[src/rtl/dmem_pkg.sv]
// dmem_pkg: shared types and constants for the data-memory arbiter
package dmem_pkg;
    localparam int DMEM_BUS_BITS = 64;
    localparam logic [2:0] F3_B = 3'b000, F3_H = 3'b001, F3_W = 3'b010, F3_D = 3'b011;
    typedef enum logic [1:0] {IDLE, ACCESS, RESP} state_t;
    typedef logic req_idx_t;
endpackage

[src/rtl/rr_arbiter2.sv]
// rr_arbiter2: two-way round-robin grant, favouring the requester not granted last
module rr_arbiter2
    import dmem_pkg::*;
(
    input  logic [1:0] valid,
    input  req_idx_t   last_grant,
    output logic [1:0] grant
);
    assign grant[0] = valid[0] & (~valid[1] | last_grant);
    assign grant[1] = valid[1] & (~valid[0] | ~last_grant);
endmodule

[src/rtl/dmem_arbiter.sv]
// dmem_arbiter: shares one data-memory port between two requesters, one access per accept
module dmem_arbiter
    import dmem_pkg::*;
#(
    parameter int BUS_BITS    = DMEM_BUS_BITS,
    parameter int FUNCT3_BITS = 3
) (
    input  logic                                clk,
    input  logic                                rst,
    input  logic [1:0]                          req_valid,
    output logic [1:0]                          req_ready,
    input  logic [1:0]                          req_we,
    input  logic [1:0][BUS_BITS-1:0]            req_addr,
    input  logic [1:0][FUNCT3_BITS-1:0]         req_funct3,
    input  logic [1:0][BUS_BITS-1:0]            req_wdata,
    output logic [1:0]                          resp_valid,
    output logic [1:0][BUS_BITS-1:0]            resp_rdata,
    output logic                                mem_we,
    output logic [BUS_BITS-1:0]                 mem_addr,
    output logic [FUNCT3_BITS-1:0]              mem_funct3,
    output logic [BUS_BITS-1:0]                 mem_store_data,
    input  logic [BUS_BITS-1:0]                 mem_load_data
);
    state_t     state;
    req_idx_t   last_grant, owner, win;
    logic       we_q, accept;
    logic [1:0] grant;
    rr_arbiter2 u_rr (.valid(req_valid), .last_grant(last_grant), .grant(grant));
    assign req_ready = (!rst && state != ACCESS) ? grant : 2'b00;
    assign accept    = |(req_valid & req_ready);
    assign win       = grant[1];
    // Decoded from state so an async reset drops the write strobe at once
    assign mem_we    = state == ACCESS && we_q;
    always_comb begin
        for (int i = 0; i < 2; i++) begin
            resp_valid[i] = state == RESP && owner == req_idx_t'(i);
            resp_rdata[i] = (resp_valid[i] && !we_q) ? mem_load_data : '0;
        end
    end
    always_ff @(posedge clk or posedge rst) begin
        if (rst) begin
            state          <= IDLE;
            last_grant     <= 1'b1;
            owner          <= 1'b0;
            we_q           <= 1'b0;
            mem_addr       <= '0;
            mem_funct3     <= '0;
            mem_store_data <= '0;
        end else if (state == ACCESS) begin
            state <= RESP;
        end else if (accept) begin
            state          <= ACCESS;
            owner          <= win;
            last_grant     <= win;
            we_q           <= req_we[win];
            mem_addr       <= req_addr[win];
            mem_funct3     <= req_funct3[win];
            mem_store_data <= req_wdata[win];
        end else begin
            state <= IDLE;
        end
    end
endmodule

[config.mk]
export PLATFORM = asap7
export DESIGN_NAME = dmem_arbiter
export DESIGN_NICKNAME = d
export VERILOG_FILES = /design/src/rtl/dmem_pkg.sv /design/src/rtl/rr_arbiter2.sv /design/src/rtl/dmem_arbiter.sv
export SDC_FILE = /design/constraint.sdc
export NUM_CORES = 1
export LEC_CHECK = 0
export BUFFER_PORTS_ARGS = -buffer_cell BUFx3_ASAP7_75t_R
export CAP_MARGIN = 20
export CORE_AREA = 1 1 19.5 19.7
export CORNER = BC
export DETAILED_ROUTE_END_ITERATION = 16
export DIE_AREA = 0 0 20.5 20.7
export PLACE_DENSITY = 0.71
export SLEW_MARGIN = 20
export SYNTH_ARGS = -nofsm -noshare
export SYNTH_HDL_FRONTEND = slang
export SYNTH_SLANG_ARGS = --single-unit
export TNS_END_PERCENT = 1
[constraint.sdc]
# times in ps, capacitances in fF
create_clock -name clk -period 410 [get_ports clk]
set_input_delay 41 -clock clk [delete_from_list [all_inputs] [get_ports clk]]
set_output_delay 41 -clock clk [all_outputs]
set_load 0.5 [all_outputs]
* Word-level counts from Yosys, hierarchy flattened
Index checks and enable logic that the tools add are counted.
** Storage, ports and cells
- Bits in registers :: 136
- Input bits :: 332
- Logic and storage cells :: 44
** Cells by class
- $lt $le $gt $ge :: 1
- Equal/unequal tests :: 3
- Muxes and demuxes :: 13
- Bitwise operators :: 10
- Reductions and logical operators :: 10
** Operators with widths (number)
- $mux W64 :: 6
- $logic_and A1 B1 Y1 :: 6
- $mux W3 :: 2
- $not A1 Y1 :: 5
- $mux W2 :: 2
- $mux W1 :: 3
- $and A1 B1 Y1 :: 2
- $and A2 B2 Y2 :: 1
- $eq A2 B1 Y1 const B :: 1
- $eq A2 B2 Y1 const B :: 1
- $logic_not A1 Y1 :: 2
- $lt A1 B2 Y1 const B :: 1
- $ne A2 B1 Y1 const B :: 1
- $or A1 B1 Y1 :: 2
- $reduce_and A2 Y1 :: 1
- $reduce_or A2 Y1 :: 1

* Logic depth before layout (Yosys ltp)
Gate-level depths: netlist of the first run.
- Depth after elaboration :: 8
- Gate-level depth with buffers :: 8
- Mapped depth without buffers :: 4

* Modules after synthesis
From an unflattened synthesis of the first run, not the netlist that was laid out.
** Second synthesis, totals
- Cells, all modules :: 1033
- Area total of the unflattened synthesis :: 123.434 um^2
** Modules (own cells, without submodules)
- dmem_arbiter :: instances 1, cells an instance 1030, area an instance 123.157 um^2
- rr_arbiter2 :: instances 1, cells an instance 3, area an instance 0.277 um^2

* Worst setup path after synthesis of the first run
Ideal clock, no wire load.
- Path kind :: input -> output
- Start point :: in rst
- End point :: out req_ready[1]
- Data arrival time :: 407.0 ps
- Required time :: 369.0 ps
- Setup slack :: -38.0 ps
- Stages on the path :: 3
- Cells stage by stage :: INVx1 OA21x2 AND3x1
** Between the ends
- Cells in the longest elaborated chain, start to end :: 3
** RTL lines
- start: declaration :: line dmem_arbiter.sv:9 : input logic rst,
- $logic_not A1 Y1 (no source line)
- $logic_and A1 B1 Y1 :: line dmem_arbiter.sv:29 : assign req_ready = (!rst && state != ACCESS) ? grant : 2'b00;
- $mux W2 :: line dmem_arbiter.sv:29
- end: declaration :: line dmem_arbiter.sv:11 : output logic [1:0] req_ready,
No other way between the ends.

==> results by group, run 1 <==
STA
  – Final hold violations: 0
  – Final worst path period share: between 70 and 80%
  – Final min period: approximately 320 ps
  – Endpoints failing setup: 0
  – Max-slew violation total from the final report: 0
  – RSZ-0062 raised after global routing: false
  – Min Hold Slack: 2.65 ps
  – Fmax achieved: approximately 3100 MHz
  – Final setup TNS: 0 ps
  – Slew margin rel.: about an eighth
  – Worst slew pin tran: around 280 ps
  – Setup Skew: 3.79 ps
  – Worst Setup Slack, final: just under 90 ps

Clock tree
  – CTS tree: done
  – Max Buffers Root-to-Sink: 2
  – Post-CTS Resized: 0
  – # Post-CTS Setup Buffers: 0
  – Clock root buffer: BUFx4
  – H-tree depth: 4
  – Clock sink total: 136
  – Cts hold-fix bufs: 1
  – Clock latency on the worst-skew pair: 63 ps
  – Clk pin slew, worst setup/hold paths: 13 ps
  – Num CTS Buffers: 17

Min path
  – Worst hold path type: input port to flip-flop
  – Hold path start: req_we[0]
  – Hold path cells: 3
  – Hold Crit Endpoint: we_q

Synthesis
  – Syn Inst Count: roughly 910
  – Yosys reg bits: 136
  – Dominant cell type by area after synthesis: DFFASRHQNx1
  – Synth top area cells: DFFASRHQNx1 (42%), AO221x1 (16%), OA21x2 (11%)
  – Synthesized area: around 120 µm²
  – Warnings from Yosys: 1
  – Syn Area/Cell: 0.134 µm²
  – Yosys cell types: 16
  – Sequential share of the synthesized area: 42.0%
  – Post-synth top area share: 42.0%

Place
  – IO buf count: just under 600
  – Placed inst area: between 150 and 200 µm²
  – Dpl ws: 137 ps
  – Post-DP HPWL: 3350 µm
  – Placer Congestion: a little under 0.6
  – Placed cells: about 1700

Drt
  – DR iter-0 viols: 430
  – 1st-pass router iterations: 5
  – M4 WL post-DR: slightly below 800 µm
  – Wirelength per Cell: between 2 and 2.5 µm
  – DRT antenna net count: 0
  – Vias: ~12000
  – Vias/cell: 6.84
  – DRC: 0
  – M3 WL: 1940 µm
  – M2 WL: about 1300 µm
  – Final WL: 4370 µm

Worst setup path
  – FF-to-FF End: mem_store_data[12]
  – Worst setup EP type: output port
  – CP Max Fanout: 55
  – Arrival time worst endpoint: 281 ps
  – CP Data Required Time: between 300 and 400 ps
  – Startpoint Class: flip-flop
  – Cells on worst reg2reg path: 5
  – Worst Setup SP: state[1]
  – Reg-to-Reg Start: state[0]
  – Worst R2R Setup Slack: approximately 130 ps
  – Crit Path Class: flip-flop to output port

Power
  – Maximum vdd ir drop: approximately 0.0035 V
  – P per Cell Area: 9900 nW/µm²
  – Leakage: about 110 nW
  – Pwr Total: around 1.9 mW

Die
  – IO Pins: 596
  – Starting Density: 36.2%
  – DIE AREA: 424 µm²
  – Core box area: 339 µm²
  – Num rows: ~70
  – Die width: 20.5 µm
  – Die H: 20.7 µm

Finish
  – Layout Utilization: a little under three fifths
  – Final instance count without filler cells: ~1800
  – Antenna cells: 0
  – Nets: between 1500 and 2000
  – Cell area after layout: approximately 190 µm²
  – Synthesis-to-finish area growth: 52.6%
  – Share of cells above drive strength 1: between 50% and 60%

GRT
  – First-pass GRT wire length: 6270 µm
  – Vias in the first global route: about 11000
  – Gr ovfl total: 0
  – Total Routing Usage GR: between 10% and 20%
  – Largest net degree at the start of global routing: 137

Flow run
  – Max Cap Viol: 0

Status
  – Status: complete, no violations
## registers in the layout (all words and copies together), names as in the netlist
name,count
mem_addr,64
mem_store_data,64
mem_funct3,3
state,2
last_grant,1
owner,1
we_q,1
## power by group
part	internal [mW]	switching [mW]	leakage, nW
clock	0.267	0.239	4.43
sequential	0.590	0.0383	16.6
combinational	0.415	0.306	86.1
total	1.27	0.583	107
## cells in the final DEF (no fill, tap or decap), drive strengths merged
master	instances
NAND2	2
AO21	3
CKINVDC	4
AO221	133
INV	150
AND2	133
DFFASRHQN	136
OA21	133
OA211	1
TIEHI	136
BUF	672
AND3	132
## critical path, stage by stage (launching register included)
cell and delay (ps):
DFFASRHQNx1 49, INVx1 16, AND3x1 43, BUFx3 54
AND3x1 28, BUFx3 14
## synth_stat cells, drive strengths merged
cell type and instances:
AND2 133, NAND2 2, INV 140, AO21 3, OA21 133, AO221 133, AND3 132, BUF 100
TIEHI 1, OA211 1, DFFASRHQN 136
## worst max-delay path by stage
stage / depth (start not counted) / to
2_1_floorplan: 3 / req_ready[1]
6_report: 5 / resp_rdata[54]
5_1_grt: 5 / resp_rdata[61]
4_1_cts: 5 / resp_rdata[61]
3_5_place_dp: 6 / mem_store_data[1]
3_3_place_gp: 6 / mem_store_data[5]
## metal layers
layer | vias to the layer above | track usage (%) | part of all wire, %
M7 | - | 0 | 0
M3 | 1131 | 22.1 | 44
M2 | 6230 | 22.8 | 30
M1 | 4461 | - | -
M5 | 2 | 5.78 | 7.5
M4 | 291 | 8.54 | 18
M6 | 0 | 0 | 0
## cells by family (layout without fill, tap and decap cells)
| logic type | count (synthesis) | after routing | share of synthesized area, % |
|---|---|---|---|
| AOI/OAI and AO/OA | 270 | 270 | 27.2 |
| buffers and inverters | 240 | 826 | 11.8 |
| DFF | 136 | 136 | 42.0 |
| other | 1 | 136 | 0.0356 |
| and+or+nand+nor | 267 | 267 | 19.0 |
## final cells by class
type | count | area (µm²)
fillers | 1865 | 152
repair buffers | 654 | 57.2
multi-input cells | 537 | 56.8
flip-flops and latches | 136 | 51.6
inverters | 140 | 6.21
tie cells | 136 | 5.95
well taps | 136 | 3.97
clock buffers | 18 | 3.54
clock inverters | 14 | 2.20
Note: power is estimated with default switching activity, not from simulation.
==> run 2, diff against run 1 <==
Settings changed: ABC_AREA from default to 1, CORE_AREA 1 1 19.5 19.7 to 1 1 19.6 19.8, DIE_AREA 0 0 20.5 20.7 to 0 0 20.6 20.8, PLACE_DENSITY 0.71 to 0.78.
Clock period 410 ps to 265 ps, I/O delays scaled along.
==> run 2 against run 1 <==
Clock power increased by 52%. Count of clock-buffer cells in the layout increased by 7. Design area increased by 30%. Critical endpoint is now resp_rdata[35].
==> results by group, run 2 <==
Place
  – IO buf count: 595 (unchanged)
  – Placer Congestion: 0.596 (was 0.588)
  – Dpl ws: 40.4 ps (was 137 ps)
  – Post-DP HPWL: 3690 µm (was 3350 µm)
  – Placed inst area: 206 µm² (was 178 µm²)

Die
  – Die H: 20.8 µm (was 20.7 µm)
  – Num rows: 69 (was 68)
  – IO Pins: 596 (unchanged)
  – Die width: 20.6 µm (was 20.5 µm)
  – DIE AREA: 428 µm² (was 424 µm²)
  – Starting Density: 42.4% (was 36.2%)
  – Core box area: 345 µm² (was 339 µm²)

Worst setup path
  – CP Max Fanout: 62 (was 55)
  – Worst setup EP type: output port (unchanged)
  – FF-to-FF End: mem_store_data[29] (was mem_store_data[12])
  – Reg-to-Reg Start: last_grant (was state[0])
  – Cells on worst reg2reg path: 8 (was 5)
  – Critical path, cell by cell: INVx2, AND3x2, NAND2x2, BUFx16f, NOR2x1, BUFx3 (was INVx1, AND3x1, BUFx3, AND3x1, BUFx3)
  – Slowest stage cell, crit path: DFFASRHQNx1 (was BUFx3)
  – CP Data Required Time: 239 ps (was 369 ps)
  – Worst R2R Setup Slack: 3 ps (was 128 ps)
  – Startpoint Class: flip-flop (unchanged)
  – Arrival time worst endpoint: 237 ps (was 281 ps)
  – Highest cell delay on the worst timing path: 42 ps (was 54 ps)
  – Crit Path Class: flip-flop to output port (unchanged)

Clock tree
  – Max Buffers Root-to-Sink: 2 (unchanged)
  – CTS tree: done (unchanged)
  – H-tree depth: 4 (unchanged)
  – Num CTS Buffers: 17 (unchanged)
  – Clock root buffer: BUFx4 (unchanged)
  – Clk pin slew, worst setup/hold paths: 12 ps (was 13 ps)
  – Clock latency on the worst-skew pair: 62 ps (was 63 ps)
  – Clock sink total: 136 (unchanged)

Synthesis
  – Sequential share of the synthesized area: 35.2% (was 42.0%)
  – Syn Area/Cell: 0.108 µm² (was 0.134 µm²)
  – Synth top area cells: DFFASRHQNx1 (35%), NAND2x1 (16%), NOR2x1 (16%) (was DFFASRHQNx1 (42%), AO221x1 (16%), OA21x2 (11%))
  – Post-synth top area share: 35.2% (was 42.0%)
  – Most frequent cell after synthesis: INVx1 (unchanged)
  – Synthesized area: 146 µm² (was 123 µm²)
  – Async set-reset flop share out of synthesis: 100% (unchanged)
  – Most frequent cells after synthesis: INVx1 (336), NAND2x1 (267), NOR2x1 (262) (was INVx1 (138), DFFASRHQNx1 (136), AND2x2 (133), AO221x1 (133), OA21x2 (133))
  – Warnings from Yosys: 1 (unchanged)
  – Dominant cell type by area after synthesis: DFFASRHQNx1 (unchanged)
  – Ys flop type: DFFASRHQNx1 (unchanged)
  – Syn Inst Count: 1350 (was 914)
  – Yosys cell types: 13 (was 16)
  – Yosys reg bits: 136 (unchanged)

STA
  – RSZ-0062 raised after global routing: true (was false)
  – Final hold violations: 0 (unchanged)
  – Max-slew violation total from the final report: 0 (unchanged)
  – Endpoints failing setup: 0 (unchanged)
  – Setup Skew: 3.03 ps (was 3.79 ps)
  – Fmax achieved: 3800 MHz
  – Worst Setup Slack, final: 1.59 ps (was 88.3 ps)
  – Final min period: about 260 ps
  – Final worst path period share: roughly 100%
  – Worst slew pin tran: 203 ps (was 278 ps)
  – Slew margin rel.: 36.6% (was 13.1%)

GRT
  – First-pass GRT wire length: 7730 µm (was 6270 µm)
  – Vias in the first global route: 15004 (was 11179)
  – GR Util M3: 30.3% (was 22.1%)
  – GR Util M2: 26.5% (was 22.8%)
  – GRT Max-Usage Layer: M3 (was M2)
  – Largest net degree at the start of global routing: 69 (was 137)
  – M4 Track Usage GR: 7.11% (was 8.54%)
  – Total Routing Usage GR: 14.2% (was 11.9%)
  – Gr ovfl total: 0 (unchanged)

Finish
  – Most frequent cells in the layout: BUFx3 (608), BUFx2 (443), INVx1 (335), NAND2x1 (265), NOR2x1 (260) (was BUFx3 (600), INVx1 (137), DFFASRHQNx1 (136), TIEHIx1 (136))
  – Nets: 2824 (was 1954)
  – Antenna cells: 0 (unchanged)
  – Cell area after layout: 243 µm² (was 187 µm²)
  – Largest regs: mem_addr: 64 flops, mem_store_data: 64 flops, mem_funct3: 3 flops (unchanged)
  – Share of cells above drive strength 1: 49.2% (was 58.7%)
  – Synthesis-to-finish area growth: 66.2% (was 52.6%)
  – Commonest non-fill, non-tap cell in the layout: BUFx3 (unchanged)

Power
  – P per Cell Area: 16400 nW/µm² (was 9900 nW/µm²)
  – Maximum vdd ir drop: 0.00548 V (was 0.00348 V)
  – Leakage: 147 nW (was 107 nW)

Drt
  – Wirelength per Cell: 1.92 µm (was 2.47 µm)
  – 1st-pass router iterations: 4 (was 5)
  – DRT antenna net count: 0 (unchanged)
  – DR iter-0 viols: 210 (was 430)
  – Final WL: 5080 µm (was 4370 µm)
  – Vias/cell: 5.77 (was 6.84)
  – Vias: 15255 (was 12115)
  – DRC: 0 (unchanged)

Min path
  – Worst hold path type: input port to flip-flop (unchanged)
  – Hold Crit Endpoint: mem_store_data[9] (was we_q)
  – Hold path start: req_wdata[73] (was req_we[0])
  – Hold path cells: 6 (was 3)

Status
  – Status: complete, no violations (unchanged)

Flow run
  – Max Cap Viol: 0 (unchanged)
==> run 2: cell types whose count changed in the layout (fill, tap and decap cells not counted), sizes merged, moves of 4 or more <==
| cell | change |
|---|---|
| AND3 | -130 |
| AO221 | -133 |
| BUF | +413 |
| CKINVDC | -4 |
| INV | +193 |
| NAND2 | +265 |
| NOR2 | +262 |
| OA21 | -133 |
| OAI21 | +138 |
==> run 2: kinds of logic after synthesis <==
logic type             count (synthesis)  share of synthesized area [%]
other                                  1                         0.0299
AO/OA/AOI/OAI                        140                           11.2
AND/OR/NAND/NOR                      664                           39.7
flip-flops                           136                           35.2
buffers and inverters                409                           13.9
==> run 2: how the worst max path moves through the flow <==
| stage | start | endpoint | depth (start not counted) |
|---|---|---|---|
| final | state[1] | resp_rdata[35] | 6 |
| after global placement | last_grant | mem_store_data[57] | 6 |
| after floorplan | rst | mem_addr[43] | 8 |
| after global routing | owner | resp_rdata[88] | 6 |
| after detailed placement | last_grant | mem_addr[9] | 6 |
| after CTS | state[1] | resp_rdata[35] | 6 |
==> run 2: report_power, final <==
part	switching (mW)	internal (mW)	total, mW
registers	0.0866	1.03	1.12
logic	1.01	1.08	2.09
clock network	0.319	0.451	0.771
total	1.41	2.56	3.98
==> run 2: through the flow <==
step           hold WS (ps)  std cells  util [%]  setup TNS (ps)  power, mW
6_report               2.07       2642      70.5               0       3.98
3_5_place_dp           35.8       2173      59.7               0       2.90
4_1_cts             0.00616       2630      70.1               0       3.94
3_3_place_gp           35.7       2173      59.7               0       2.89
5_1_grt              0.0258       2642      70.5           -5.68       4.11
2_1_floorplan          39.2       1485         -               0       2.18
==> run 2: per-layer routing <==
layer,vias to the layer above,wire length (µm)
M1,5940,-
M2,7750,1500
M3,1233,2520
M4,330,718
M5,2,343
M6,0,0
M7,-,0
==> run 2: final cells by class <==
type,instances,area [µm²]
Tap cell,138,4.02
Sequential cell,136,51.6
Inverter,337,14.8
Clock inverter,6,0.496
Tie cell,136,5.95
Fill cell,1552,102
Timing Repair Buffer,1060,87.4
Clock buffer,25,4.32
Multi-Input combinational cell,804,74.7
==> run 2: what timing repair did <==
action | 4_1_cts | 5_1_grt
hold buffers | 426 | 12
setup buffers | 0 | 0
endpoints found under the hold margin | 151 | 12
pin swaps | 0 | 1
resized for setup | 2 | 10
cloned | 0 | 0
setup endpoints to repair | 57 | 98
==> run 2: worst max-delay path, delay by kind of cell (launching register included) <==
kind                   cells  cell delay (ps)
and+or+nand+nor            3               55
buffers and inverters      3               54
DFF                        1               42
==> run 3, diff against run 2 <==
Settings changed: ABC_AREA 1 to default, CORE_AREA 1 1 19.6 19.8 to 1 1 19.5 19.7, DIE_AREA 0 0 20.6 20.8 to 0 0 20.5 20.7, PLACE_DENSITY 0.78 to 0.71.
==> run 3 against run 2 <==
Count of clock-buffer cells in the layout fell by 4. Die area shrank 0.96%. Design area fell by 15%. Global-route usage is 1.6 points lower. Worst setup slack better by 6.7 ps. Critical path depth fell by 1. Total power down 24%. Largest cell class unchanged. Largest power group unchanged.
==> results by group, run 3 (synthesized netlist as in run 1, its figures left out) <==
GRT
  – Gr ovfl total: 0 (unchanged)
  – First-pass GRT wire length: 6740 µm (was 7730 µm)
  – Largest net degree at the start of global routing: 134 (was 69)
  – Vias in the first global route: 12465 (was 15004)
  – Total Routing Usage GR: 12.6% (was 14.2%)

Worst setup path
  – Worst setup EP type: output port (unchanged)
  – Crit Path Class: flip-flop to output port (unchanged)
  – CP Data Required Time: 239 ps (about the same)
  – Setup crit end: resp_rdata[58] (was resp_rdata[35])
  – CP Max Fanout: 33 (was 62)
  – Arrival time worst endpoint: 230 ps (was 237 ps)
  – Worst Setup SP: state[1] (unchanged)
  – Startpoint Class: flip-flop (unchanged)
  – Cells on worst reg2reg path: 6 (was 8)
  – Reg-to-Reg Start: state[0] (was last_grant)
  – FF-to-FF End: mem_store_data[12] (was mem_store_data[29])
  – Worst R2R Setup Slack: 25 ps (was 3 ps)

Power
  – Seq pwr share: 31.9% (was 28.2%)
  – Sw frac: 30.4% (was 35.5%)
  – Leakage: 122 nW (was 147 nW)
  – Maximum vdd ir drop: 0.00572 V (was 0.00548 V)
  – Clk pwr share: 27.4% (was 19.4%)
  – P_sw: 0.918 mW (was 1.41 mW)
  – Pwr Total: 3.02 mW (was 3.98 mW)
  – Power Internal: 2.10 mW (was 2.56 mW)
  – P per Cell Area: 14700 nW/µm² (was 16400 nW/µm²)
  – Comb pwr share: 40.7% (was 52.5%)

Die
  – IO Pins: 596 (unchanged)
  – Num rows: 68 (was 69)
  – Die width: 20.5 µm (was 20.6 µm)
  – Starting Density: 36.2% (was 42.4%)
  – DIE AREA: 424 µm² (was 428 µm²)
  – Core box area: 339 µm² (was 345 µm²)
  – Die H: 20.7 µm (was 20.8 µm)

Status
  – Status: complete, no violations (unchanged)

Drt
  – M4 WL post-DR: 813 µm (was 718 µm)
  – DRT antenna net count: 0 (unchanged)
  – M2 WL: 1360 µm (was 1500 µm)
  – 1st-pass router iterations: 5 (was 4)
  – DRC: 0 (unchanged)
  – M3 WL: 2170 µm (was 2520 µm)
  – Vias: 13419 (was 15255)
  – DR iter-0 viols: 381 (was 210)
  – Wirelength per Cell: 2.31 µm (was 1.92 µm)
  – Vias/cell: 6.66 (was 5.77)
  – Final WL: 4670 µm (was 5080 µm)

STA
  – Setup Skew: 4.41 ps (was 3.03 ps)
  – Fmax achieved: 3900 MHz (was 3800 MHz)
  – Final min period: 257 ps (was 263 ps)
  – Worst slew pin tran: 165 ps (was 203 ps)
  – Max-slew violation total from the final report: 0 (unchanged)
  – Endpoints failing setup: 0 (unchanged)
  – RSZ-0062 raised after global routing: true (unchanged)
  – Slew margin rel.: 48.5% (was 36.6%)
  – Final worst path period share: 96.9% (was 99.4%)
  – Final hold violations: 0 (unchanged)
  – Final setup TNS: 0 ps (unchanged)

Place
  – Placer Congestion: 0.591 (was 0.596)
  – Post-DP HPWL: 3400 µm (was 3690 µm)
  – IO buf count: 595 (unchanged)
  – Placed cells: 1699 (was 2173)
  – Placed inst area: 179 µm² (was 206 µm²)

Clock tree
  – Clk pin slew, worst setup/hold paths: 13 ps (was 12 ps)
  – Num CTS Buffers: 17 (unchanged)
  – # Post-CTS Setup Buffers: 0 (unchanged)
  – H-tree depth: 4 (unchanged)
  – Clock root buffer: BUFx4 (unchanged)
  – Clock sink total: 136 (unchanged)
  – Clock latency on the worst-skew pair: 62 ps (about the same)
  – CTS tree: done (unchanged)
  – Max Buffers Root-to-Sink: 2 (unchanged)

Finish
  – Nets: 2199 (was 2824)
  – Synthesis-to-finish area growth: 67.7% (was 66.2%)
  – Layout Utilization: 60.8% (was 70.5%)
  – Share of cells above drive strength 1: 64.1% (was 49.2%)
  – Largest regs: mem_addr: 64 flops, mem_store_data: 64 flops, mem_funct3: 3 flops (unchanged)
  – Antenna cells: 0 (unchanged)
  – Commonest non-fill, non-tap cell in the layout: BUFx3 (unchanged)
  – Cell area after layout: 206 µm² (was 243 µm²)
  – Filler cells: 1758 (was 1552)
  – Most frequent cells in the layout: BUFx3 (599), BUFx2 (282), INVx1 (137), DFFASRHQNx1 (136), TIEHIx1 (136) (was BUFx3 (608), BUFx2 (443), INVx1 (335), NAND2x1 (265), NOR2x1 (260))
  – Final instance count without filler cells: 2016 (was 2642)

Min path
  – Worst hold path type: input port to flip-flop (unchanged)

Flow run
  – Max Cap Viol: 0 (unchanged)
## run 3: changes by cell type in the layout (fill, tap and decap cells not counted), moves of 3 or more
cell | previous run | this run
NOR2x1 | 260 | 0
NAND2x1 | 265 | 1
BUFx4f | 0 | 3
BUFx3 | 608 | 599
OAI21x1 | 138 | 0
OA21x2 | 0 | 133
BUFx12 | 1 | 4
AND3x1 | 0 | 130
BUFx2 | 443 | 282
INVx5 | 1 | 4
AO221x1 | 0 | 132
INVx1 | 335 | 137
## run 3: power groups by stage
| stage | combinational [mW] | sequential, mW | clock, mW |
|---|---|---|---|
| global placement | 1.10 | 0.977 | 0 |
| finish | 1.23 | 0.964 | 0.827 |
| floorplan | 0.630 | 0.976 | 0 |
| global route | 1.28 | 0.969 | 0.858 |
| detailed placement | 1.11 | 0.979 | 0 |
| CTS | 1.21 | 0.965 | 0.832 |
## run 3: worst min-delay path by stage
stage,startpoint,to,slack (ps),cells past startpoint
floorplan,req_valid[0],last_grant,35,2
global placement,rst,owner,44,2
detailed placement,rst,state[0],44,2
CTS,req_wdata[112],mem_store_data[48],0.04,4
global route,req_wdata[68],mem_store_data[4],0.03,4
finish,req_addr[65],mem_addr[1],3,4
## run 3: per-layer routing
layer  share of wire [%]  GRT usage [%]
M4                    17           7.91
M5                   7.0           5.39
M3                    46           24.8
M2                    29           24.2
M6                     0              0
M7                     0              0
## run 3: area by class of cell
cell class | count | area [µm²] | area share (%)
clock inverter | 11 | 1.22 | 0.595
multi-input combinational | 537 | 56.9 | 27.6
inverter | 140 | 6.21 | 3.02
timing repair buffer | 899 | 75.9 | 36.9
sequential | 136 | 51.6 | 25.0
clock buffer | 21 | 4.24 | 2.06
tap | 136 | 3.97 | 1.93
tie | 136 | 5.95 | 2.89
## run 3: critical path, stage by stage, from the launching register on
cell	delay (ps)
DFFASRHQNx1	49
INVx1	15
AND3x1	27
BUFx4f	27
AND3x1	22
BUFx3	13
## run 3: metrics by stage
step | setup WS, ps | hold slack, ps
4_1_cts | 2.35 | 0.0443
2_1_floorplan | 2.79 | 35.2
3_5_place_dp | 44.7 | 44.1
3_3_place_gp | 50.7 | 44.3
6_report | 8.28 | 2.97
5_1_grt | -1.65 | 0.0313
## run 3: what timing repair did
item	CTS	global route
endpoints found under the hold margin	167	19
gates resized for setup	0	8
endpoints found under the setup margin	0	112
hold buffers	263	19
